<file path="config.mk">
export PLATFORM = asap7
export DESIGN_NAME = sub_sub_add_pipe
export DESIGN_NICKNAME = d
export VERILOG_FILES = /design/src/rtl/sub_sub_add_pkg.sv /design/src/rtl/sub_sub_add_lane.sv /design/src/rtl/sub_sub_add_pipe.sv
export SDC_FILE = /design/constraint.sdc
export NUM_CORES = 1
export LEC_CHECK = 0
export ABC_AREA = 1
export BUFFER_PORTS_ARGS = -buffer_cell BUFx4_ASAP7_75t_R
export CAP_MARGIN = 10
export CORE_MARGIN = 1
export CORE_UTILIZATION = 41
export CORNER = BC
export CTS_BUF_LIST = BUFx8_ASAP7_75t_R
export DETAILED_ROUTE_END_ITERATION = 16
export GPL_ROUTABILITY_DRIVEN = 0
export PLACE_DENSITY = 0.67
export SYNTH_ARGS = -nofsm -noshare
export SYNTH_HDL_FRONTEND = slang
export SYNTH_SLANG_ARGS = --single-unit
</file>
<file path="constraint.sdc">
# times in ps, capacitances in fF
create_clock -name clk -period 673 [get_ports clk]
set_input_delay 100.95 -clock clk [delete_from_list [all_inputs] [get_ports clk]]
set_output_delay 100.95 -clock clk [all_outputs]
set_load 0.5 [all_outputs]
</file>
<file path="src/rtl/sub_sub_add_pkg.sv">
// Shared constants and helpers for the pipelined c - a - b datapath.
// Imported by the lane unit and the pipeline top.
package sub_sub_add_pkg;

    localparam logic SSA_MODE_WRAP = 1'b0;
    localparam logic SSA_MODE_SAT  = 1'b1;

    // Two extra bits hold c - a - b exactly: range is -(2^(W+1)-2) .. 2^W-1
    function automatic int ssa_ext_w(input int w);
        return w + 2;
    endfunction

endpackage

</file>
<file path="src/rtl/sub_sub_add_lane.sv">
// One lane of c - a - b on zero-extended operands.
// Wraps modulo 2^W or clamps negatives to zero.
module sub_sub_add_lane
    import sub_sub_add_pkg::*;
#(
    parameter int W = 8,
    localparam int XW = ssa_ext_w(W)
) (
    input  logic [XW-1:0] a,
    input  logic [XW-1:0] b,
    input  logic [XW-1:0] c,
    input  logic          mode,
    output logic [W-1:0]  result,
    output logic          clip
);

    logic signed [XW-1:0] exact;

    assign exact  = c - a - b;
    assign clip   = exact[XW-1];
    assign result = (mode == SSA_MODE_SAT && clip) ? '0
                                                    : exact[W-1:0];

endmodule

</file>
<file path="src/rtl/sub_sub_add_pipe.sv">
// Two-stage, multi-lane c - a - b with wrap/saturate mode and a
// shared valid/ready handshake; full throughput under backpressure.
module sub_sub_add_pipe
    import sub_sub_add_pkg::*;
#(
    parameter int W     = 8,
    parameter int LANES = 1
) (
    input  logic               clk,
    input  logic               rst_n,
    input  logic               in_valid,
    output logic               in_ready,
    input  logic [W*LANES-1:0] num1,
    input  logic [W*LANES-1:0] num2,
    input  logic [W*LANES-1:0] num3,
    input  logic               sat_mode,
    output logic               out_valid,
    input  logic               out_ready,
    output logic [W*LANES-1:0] result,
    output logic [LANES-1:0]   clip
);

    localparam int XW = ssa_ext_w(W);

    logic                      s1_v;
    logic [LANES-1:0][XW-1:0]  s1_a;
    logic [LANES-1:0][XW-1:0]  s1_b;
    logic [LANES-1:0][XW-1:0]  s1_c;
    logic                      s1_mode;

    logic [W*LANES-1:0]        lane_res;
    logic [LANES-1:0]          lane_clip;

    logic in_acc;
    logic s1_adv;
    logic s2_adv;

    assign in_ready = !s1_v || !out_valid || out_ready;
    assign in_acc   = in_valid && in_ready;
    assign s1_adv   = s1_v && (!out_valid || out_ready);
    assign s2_adv   = out_valid && out_ready;

    for (genvar i = 0; i < LANES; i++) begin : g_lane
        sub_sub_add_lane #(.W(W)) u_lane (
            .a      (s1_a[i]),
            .b      (s1_b[i]),
            .c      (s1_c[i]),
            .mode   (s1_mode),
            .result (lane_res[i*W +: W]),
            .clip   (lane_clip[i])
        );
    end

    // Data registers only load on a handshake so idle lanes do not toggle
    always_ff @(posedge clk) begin
        if (!rst_n) begin
            s1_v      <= 1'b0;
            s1_a      <= '0;
            s1_b      <= '0;
            s1_c      <= '0;
            s1_mode   <= SSA_MODE_WRAP;
            out_valid <= 1'b0;
            result    <= '0;
            clip      <= '0;
        end else begin
            if (in_acc) begin
                for (int i = 0; i < LANES; i++) begin
                    s1_a[i] <= XW'(num1[i*W +: W]);
                    s1_b[i] <= XW'(num2[i*W +: W]);
                    s1_c[i] <= XW'(num3[i*W +: W]);
                end
                s1_mode <= sat_mode;
                s1_v    <= 1'b1;
            end else if (s1_adv) begin
                s1_v <= 1'b0;
            end

            if (s1_adv) begin
                out_valid <= 1'b1;
                result    <= lane_res;
                clip      <= lane_clip;
            end else if (s2_adv) begin
                out_valid <= 1'b0;
            end
        end
    end

endmodule
</file>
==> results of run 1 <==
## worst min-delay path by stage
stage	start	endpoint	cells past startpoint
after global placement	result[5]	result[5]	3
after global routing	result[5]	result[5]	3
after floorplan	result[0]	result[0]	3
after detailed placement	result[7]	result[7]	3
final	result[4]	result[4]	3
after CTS	result[7]	result[7]	3
## power breakdown
group	switching [W]	internal, W	total, W
clock network	0.0000276	0.0000345	0.0000620
registers	0.00000491	0.0000892	0.0000941
logic	0.0000491	0.0000476	0.0000967
total	0.0000816	0.000171	0.000253
## logic make-up after synthesis
group | after synthesis | share of synthesized area [%]
adders and majority gates | 8 | 4.50
and+or+nand+nor | 97 | 26.8
buffers and inverters | 64 | 9.78
DFF | 36 | 31.7
AOI/OAI and AO/OA | 56 | 18.9
xor gates and xnor gates | 17 | 8.33
## placed cells by master, fill, tap and decap left out
cell,count
OAI21x1,8
FAx1,6
MAJx2,2
DFFHQNx1,36
OA21x2,5
INVx1,50
OA211x2,17
BUFx8,5
INVx2,6
XOR2x2,12
AND2x2,16
BUFx4,39
AOI21x1,17
AO21x1,8
NOR3x1,2
XNOR2x2,3
XNOR2x1,2
NAND2x1,47
NOR2x1,27
NAND2x2,4
AO22x1,1
OR2x2,1
## state kept, by name, indices dropped and copies added (netlist names)
| signal | cells |
|---|---|
| clip | 1 |
| out_valid | 1 |
| result | 8 |
| s1_a | 8 |
| s1_b | 8 |
| s1_c | 8 |
| s1_mode | 1 |
| s1_v | 1 |
## routing by layer
| layer | GRT usage (%) | vias up | share of wire [%] |
|---|---|---|---|
| M1 | - | 904 | - |
| M5 | 2.47 | 0 | 6.3 |
| M4 | 2.51 | 27 | 8.0 |
| M2 | 9.98 | 1002 | 40 |
| M7 | 0 | - | 0 |
| M3 | 9.69 | 64 | 45 |
| M6 | 0 | 0 | 0 |
## metrics by stage
stage	power [W]	area, um^2	worst slack (ps)	cells
6_report	0.000253	39.1	323	378
5_1_grt	0.000262	39.1	306	378
4_1_cts	0.000255	39.1	323	378
3_5_place_dp	0.000194	38.1	321	371
3_3_place_gp	0.000193	38.1	325	371
2_1_floorplan	0.000180	33.1	338	278
## final cells by class
class / instances / area, um^2 / area share [%]
Inverter: 54 / 2.43 / 6.23
Tap cell: 64 / 1.87 / 4.77
Sequential cell: 36 / 10.5 / 26.8
Timing Repair Buffer: 39 / 3.98 / 10.2
Clock buffer: 5 / 0.875 / 2.24
Multi-Input combinational cell: 178 / 19.3 / 49.5
Clock inverter: 2 / 0.102 / 0.261
## worst reg2reg max path: cells and delay by family (launching register included)
kind,cells,stage delay (ps)
buffers and inverters,3,35
DFF,1,41
and+or+nand+nor,5,70
AOI/OAI and AO/OA,3,39
adders and majority gates,5,154
==> key figures, run 1 <==
Floorplan
  • Full die area: 121 um^2
  • Die width: roughly 11 um
  • # rows: 32
  • Die height: 11.0 um
  • IO Pins: 40
  • Starting Density: 43.0%
  • Core Box Area: 77.0 um^2

Synthesis
  • Leading post-synthesis cells by cell area: DFFHQNx1, NAND2x1, NOR2x1
  • Post-synth top area share: 31.7%
  • Post-Syn Area: 33.1 um^2
  • Count leader, synth: INVx1
  • Mean post-synth cell area: roughly 0.12 um^2
  • Mapped Nets: 313
  • Synth area leader: DFFHQNx1
  • Cell count after synthesis: approximately 280
  • Yosys warnings: 1
  • Fraction of registers with async set/reset: 0%
  • Top FF cell, synth: DFFHQNx1
  • Flops & latches, synth: 36
  • Seq/Total Area, Yosys: between 30% and 40%
  • Top cells by count, synth: INVx1, NAND2x1, DFFHQNx1
  • Unique masters post-synth: 22

Timing
  • Worst-margin pin slew: 156 ps
  • Fmax achieved: 2860 MHz
  • Max Slew Vio Count: 0
  • Clk_skew: around 1.7 ps
  • Final setup fails: 0
  • TNS Setup: 0 ps
  • Final hold vios: 0
  • Final Cycle Share: 51.9%
  • Fin crit period: about 350 ps
  • RSZ-0062 raised after global routing: no
  • Slew margin rel.: between 50% and 60%
  • Hold Slack: 48.7 ps

Cells and area
  • P&R area growth vs syn: 18.2%
  • Nets@finish: 349
  • Final Core Density: 50.8%
  • Antenna diode count: 0
  • Layout cell share with drive strength beyond 1: a little over a third
  • Filler cells: roughly 420

Route
  • DRT iter0 DRCs: 32
  • Remaining antenna violation count: 0
  • Wire length on M4: ~36 um
  • Via count: 1997
  • Routed wl M3: 203 um
  • Number of vias per cell: 5.28
  • Pre-antenna DRT Iters: 3
  • DRC viols: 0
  • Total wire length: 448 um
  • WL M2: 179 um
  • WL/cell: approximately 1.2 um

CTS
  • Cts hold-fix bufs: 0
  • Post-cts resize count: 0
  • CTS root buf: BUFx8
  • Clock Tree Buf Depth: 2
  • Post-CTS setup repair buffer count: 0
  • CTS tree: done
  • CTS clk-pin slew, worst paths: 11 ps
  • TritonCTS Buffers: 5
  • Clk sinks: 36
  • H-Tree Depth: 2
  • Clock latency on the worst-skew pair: between 30 and 40 ps

Pwr
  • Static leakage: 24.9 nW
  • PwrDens: 6470 nW/um^2
  • Max VDD drop: 1.64 mV

Worst setup path
  • Most frequent CP cell: FAx1
  • CP peak stage delay: 51 ps
  • WP data arrival: 374 ps
  • Worst path slowest cell: FAx1
  • Critical path startpoint: s1_a[0]
  • Critical Path RT: between 600 and 700 ps
  • Crit Reg-Reg Startpoint: s1_a[0]
  • RR Endpoint: result[1]
  • WS Path Type: flip-flop to flip-flop
  • FF-to-FF setup slack: 323 ps
  • Worst r2r path cells: 16
  • Max FO, Critical Path: 8
  • Worst path depth: 16
  • CP Capture Point: result[1]
  • Startpoint Class: flip-flop
  • Crit-path cells: INVx1 -> NAND2x1 -> INVx1 -> FAx1 -> FAx1 -> FAx1 -> INVx1 -> FAx1 -> FAx1 -> AOI21x1 -> NAND2x1 -> NOR3x1 -> OAI21x1 -> NAND2x2 -> NAND2x1 -> AOI21x1
  • Top delay family on crit path: adder cells
  • Buf/Inv on CP: 3
  • Endpoint class of the critical path: flip-flop

Worst hold path
  • Hold crit path type: flip-flop to flip-flop

Global routing
  • Global-route wire length before repair: approximately 800 um
  • Largest net degree at the start of global routing: 51
  • Vias in the first global route: between 2000 and 2500
  • Total GRT Usage: about 5%
  • Grt ovf: 0

Placed design
  • IO Port Bufs: 39
  • Hpwl dp: 358 um

Status
  • Status: finished, final reports clean

Flow run
  • Max_cap viols: 0
No activity file was read; power rests on OpenSTA's default activity.
==> run 2: changes to the inputs <==
clock period = 330 ps   (was 673 ps; I/O delays follow)
==> key figures, run 2 (same netlist as run 1, synthesis figures left out) <==
Worst setup path
  • WP data arrival: 354 ps
  • Worst path slowest cell: FAx1
  • Most frequent CP cell: FAx1
  • CP peak stage delay: about 46 ps
  • Top delay family on crit path: adder cells
  • Worst r2r path cells: 16
  • Endpoint class of the critical path: flip-flop
  • Startpoint Class: flip-flop
  • WS Path Type: flip-flop to flip-flop
  • Critical Path RT: 354 ps
  • Buf/Inv on CP: 3
  • Max FO, Critical Path: 8
  • Crit-path cells: INVx1 -> NAND2x1 -> INVx1 -> FAx1 -> FAx1 -> FAx1 -> INVx1 -> FAx1 -> FAx1 -> AOI21x1 -> NAND2x1 -> NOR3x1 -> OAI21x1 -> NAND2x2 -> NAND2x1 -> AOI21x1
  • Worst path depth: 16

Cells and area
  • Register Area: ~10 um^2
  • Commonest non-fill, non-tap cell in the layout: INVx1
  • Layout cell share with drive strength beyond 1: between 30% and 40%
  • Final Core Density: 52.0%
  • Nets@finish: 357
  • Most frequent cells in the layout: INVx1, NAND2x1, BUFx4
  • Cell area after layout: 40.0 um^2
  • Filler cells: 434
  • Antenna diode count: 0
  • P&R area growth vs syn: 21.0%
  • Area occupied by multi-input gates: 19.3 um^2

Worst hold path
  • Hold crit path type: input pin to flip-flop
  • WHS Path Cells: 2

Floorplan
  • IO Pins: 40
  • Starting Density: 43.0%
  • Die height: approximately 11 um
  • Full die area: 121 um^2
  • Die width: 11.0 um
  • Core Box Area: 77.0 um^2
  • # rows: 32

Pwr
  • Max VDD drop: 3.08 mV
  • PwrDens: 13300 nW/um^2
  • Static leakage: 25.9 nW
  • Total power: 0.000534 W

CTS
  • Clock latency on the worst-skew pair: 36 ps
  • Post-cts resize count: 0
  • Cts hold-fix bufs: 0
  • H-Tree Depth: 2
  • Clock Tree Buf Depth: 2
  • TritonCTS Buffers: 5
  • CTS root buf: BUFx8
  • CTS clk-pin slew, worst paths: between 10 and 15 ps
  • Clk sinks: 36
  • CTS tree: done

Global routing
  • Total GRT Usage: 5.07%
  • Vias in the first global route: between 1500 and 2000
  • Global-route wire length before repair: 812 um
  • Grt ovf: 0
  • Largest net degree at the start of global routing: 30

Flow run
  • Max_cap viols: 0

Timing
  • Final Cycle Share: 100%
  • Clk_skew: approximately 1.4 ps
  • Slew margin rel.: 69.1%
  • Final WS setup: -0.484 ps
  • Worst-margin pin slew: 98.8 ps
  • Fmax achieved: approximately 3000 MHz
  • TNS Setup: -0.484 ps
  • Max Slew Vio Count: 0
  • Final hold vios: 0
  • Final setup fails: 1
  • Fin crit period: 330 ps
  • RSZ-0062 raised after global routing: yes

Route
  • Via count: 2002
  • DRT iter0 DRCs: 18
  • Remaining antenna violation count: 0
  • Pre-antenna DRT Iters: 3
  • Number of vias per cell: slightly above 5
  • Total wire length: around 450 um
  • WL/cell: 1.17 um
  • DRC viols: 0

Placed design
  • IO Port Bufs: 39
  • Pre-CTS setup slack: -10.8 ps
  • Hpwl dp: 359 um
  • Total placed instance area: 38.6 um^2

Status
  • Failing checks: negative setup slack
  • Status: finished, violations left
[run 2: cell types whose count changed in the layout (fill, tap and decap cells not counted)]
cell | previous run | this run
BUFx3 | 0 | 7
INVx2 | 6 | 5
BUFx8 | 5 | 6
INVx1 | 50 | 51
BUFx6f | 0 | 1
[run 2: power by group]
part           internal [W]  switching, W
sequential         0.000182    0.00000955
combinational      0.000100      0.000102
clock             0.0000834     0.0000566
total              0.000366      0.000168
[run 2: what timing repair did]
action,CTS,global route
setup buffers,1,2
cloned,0,0
pin swaps,7,6
setup endpoints to repair,8,8
[run 2: worst paths after layout]
| check | to | startpoint | slack (ps) |
|---|---|---|---|
| worst min-delay path | s1_v | in_valid | 34 |
| worst max-delay path | result[1] | s1_a[0] | -0.5 |
| worst max register to register | result[1] | s1_a[0] | -0.5 |
| worst min register to register | result[5] | result[5] | 49 |
[run 2: final cells by class]
cell class,count,area share (%)
Multi-Input combinational cell,178,48.3
Clock inverter,2,0.219
Tap cell,64,4.66
Inverter,54,6.08
Timing Repair Buffer,47,11.8
Clock buffer,6,2.62
Sequential cell,36,26.2
[run 2: per-stage QoR]
| step | cells | hold WS (ps) |
|---|---|---|
| global placement | 376 | 48.2 |
| detailed placement | 376 | 48.3 |
| global route | 387 | 33.2 |
| finish | 387 | 34.5 |
| CTS | 385 | 34.0 |
| floorplan | 278 | 47.5 |
[run 2: per-layer routing]
| metal | global-route usage (%) | wire, um | part of all wire, % | vias up |
|---|---|---|---|---|
| M2 | 10.7 | 182 | 40 | 990 |
| M6 | 0 | 0 | 0 | 0 |
| M4 | 2.21 | 33 | 7.3 | 25 |
| M5 | 2.54 | 25 | 5.5 | 0 |
| M1 | - | - | - | 921 |
| M3 | 9.49 | 212 | 47 | 66 |
| M7 | 0 | 0 | 0 | - |
==> run 3: changes to the inputs <==
SLEW_MARGIN = 15   (was unset)
clock period = 366 ps   (was 330 ps; I/O delays follow)
==> key figures, run 3 (same netlist as run 1, synthesis figures left out) <==
Worst hold path
  • Worst hold start: in_valid
  • Hold crit path type: input pin to flip-flop

Floorplan
  • # rows: 32
  • Starting Density: 43.0%
  • IO Pins: 40
  • Core Box Area: 77.0 um^2
  • Die width: 11.0 um
  • Die height: 11.0 um
  • Full die area: between 100 and 150 um^2

Cells and area
  • P&R area growth vs syn: 18.7%
  • Antenna diode count: 0
  • Layout cell share with drive strength beyond 1: 34.9%
  • Nets@finish: 349
  • Most frequent cells in the layout: INVx1, NAND2x1, BUFx4
  • Non-Filler Instances: 379
  • Cell area after layout: approximately 39 um^2
  • Filler cells: 420
  • Commonest non-fill, non-tap cell in the layout: INVx1

Placed design
  • Placed Cells: 371
  • Hpwl dp: about 360 um
  • Pre-CTS setup slack: approximately 15 ps
  • IO Port Bufs: 39
  • Total placed instance area: 38.1 um^2

Status
  • Status: finished, final reports clean

Timing
  • Worst-margin pin slew: roughly 160 ps
  • Final setup fails: 0
  • Fmax achieved: 2880 MHz
  • RSZ-0062 raised after global routing: no
  • Final Cycle Share: 94.9%
  • Clk_skew: approximately 1.9 ps
  • Slew margin rel.: 50.4%
  • Fin crit period: 347 ps
  • TNS Setup: 0 ps
  • Final hold vios: 0
  • Max Slew Vio Count: 0
  • Final WS setup: 18.7 ps

CTS
  • CTS root buf: BUFx8
  • CTS clk-pin slew, worst paths: 12 ps
  • H-Tree Depth: 2
  • Clock latency on the worst-skew pair: about 37 ps
  • CTS tree: done
  • TritonCTS Buffers: 5
  • Post-CTS setup repair buffer count: 0
  • Clock Tree Buf Depth: 2
  • Cts hold-fix bufs: 0
  • Post-cts resize count: 0
  • Clk sinks: 36

Route
  • Number of vias per cell: roughly 5.4
  • DRC viols: 0
  • WL/cell: 1.20 um
  • Pre-antenna DRT Iters: 3
  • Remaining antenna violation count: 0
  • DRT iter0 DRCs: 37
  • Total wire length: about 460 um
  • Via count: 2032

Worst setup path
  • Worst path slowest cell: FAx1
  • Most frequent CP cell: FAx1
  • WP data arrival: ~370 ps
  • Buf/Inv on CP: 3
  • WS Path Type: flip-flop to flip-flop
  • CP peak stage delay: 48 ps
  • Top delay family on crit path: adder cells
  • Critical path startpoint: s1_a[0]
  • Crit Reg-Reg Startpoint: s1_a[0]
  • Startpoint Class: flip-flop
  • Max FO, Critical Path: 8
  • Crit-path cells: INVx1 -> NAND2x1 -> INVx1 -> FAx1 -> FAx1 -> FAx1 -> INVx1 -> FAx1 -> FAx1 -> AOI21x1 -> NAND2x1 -> NOR3x1 -> OAI21x1 -> NAND2x2 -> NAND2x1 -> AOI21x1
  • Endpoint class of the critical path: flip-flop
  • Critical Path RT: 390 ps

Global routing
  • Vias in the first global route: 2006
  • Grt ovf: 0
  • Total GRT Usage: 5.02%
  • Largest net degree at the start of global routing: just over 50
  • Global-route wire length before repair: 805 um

Flow run
  • Max_cap viols: 0

Pwr
  • Static leakage: 25.0 nW
  • Max VDD drop: 2.81 mV
  • PwrDens: 12200 nW/um^2
-- run 3: cell count changes in the layout (fill, tap and decap cells not counted) --
cell    change
BUFx3       -7
BUFx6f      -1
-- run 3: through the flow --
step	utilization (%)	total power, W	hold slack [ps]
floorplan	-	0.000331	47.5
global placement	49.5	0.000356	48.3
detailed placement	49.5	0.000357	48.4
CTS	51.0	0.000481	39.4
global route	51.0	0.000494	39.0
finish	51.0	0.000478	39.9
-- run 3: final timing paths --
| path | endpoint | slack, ps | cells after the start |
|---|---|---|---|
| worst min register to register | result[6] | 49 | 3 |
| worst min-delay path | s1_v | 40 | 2 |
| worst max-delay path | result[0] | 19 | 16 |
| worst max register to register | result[0] | 19 | 16 |
-- run 3: worst reg2reg max path: stages (launching register included) --
cell and delay (ps):
DFFHQNx1 41, INVx1 12, NAND2x1 13, INVx1 11, FAx1 48, FAx1 29
FAx1 22, INVx1 13, FAx1 22, FAx1 30, AOI21x1 17, NAND2x1 13
NOR3x1 11, OAI21x1 13, NAND2x2 21, NAND2x1 12, AOI21x1 10
-- run 3: where the power goes --
group / switching, W / total [W] / internal (W) / leakage (nW)
logic: 0.0000908 / 0.000178 / 0.0000875 / 18.2
clock network: 0.0000516 / 0.000127 / 0.0000752 / 0.946
registers: 0.00000899 / 0.000173 / 0.000164 / 5.81
total: 0.000151 / 0.000478 / 0.000327 / 25.0
-- run 3: layout make-up --
class                   count  area, um^2  area share [%]
clock inverters             2      0.0875           0.223
flip-flops and latches     36        10.5            26.7
multi-input cells         178        19.3            49.3
inverters                  54        2.43            6.20
clock buffers               6        1.05            2.67
repair buffers             39        3.98            10.1
well taps                  64        1.87            4.75
-- run 3: layer usage --
metal | vias to the layer above | global-route usage (%) | wire length (um)
M7 | - | 0 | 0
M6 | 0 | 0 | 0
M5 | 0 | 2.47 | 28
M4 | 26 | 2.28 | 34
M3 | 68 | 9.51 | 208
M2 | 1033 | 10.4 | 184
M1 | 905 | - | -
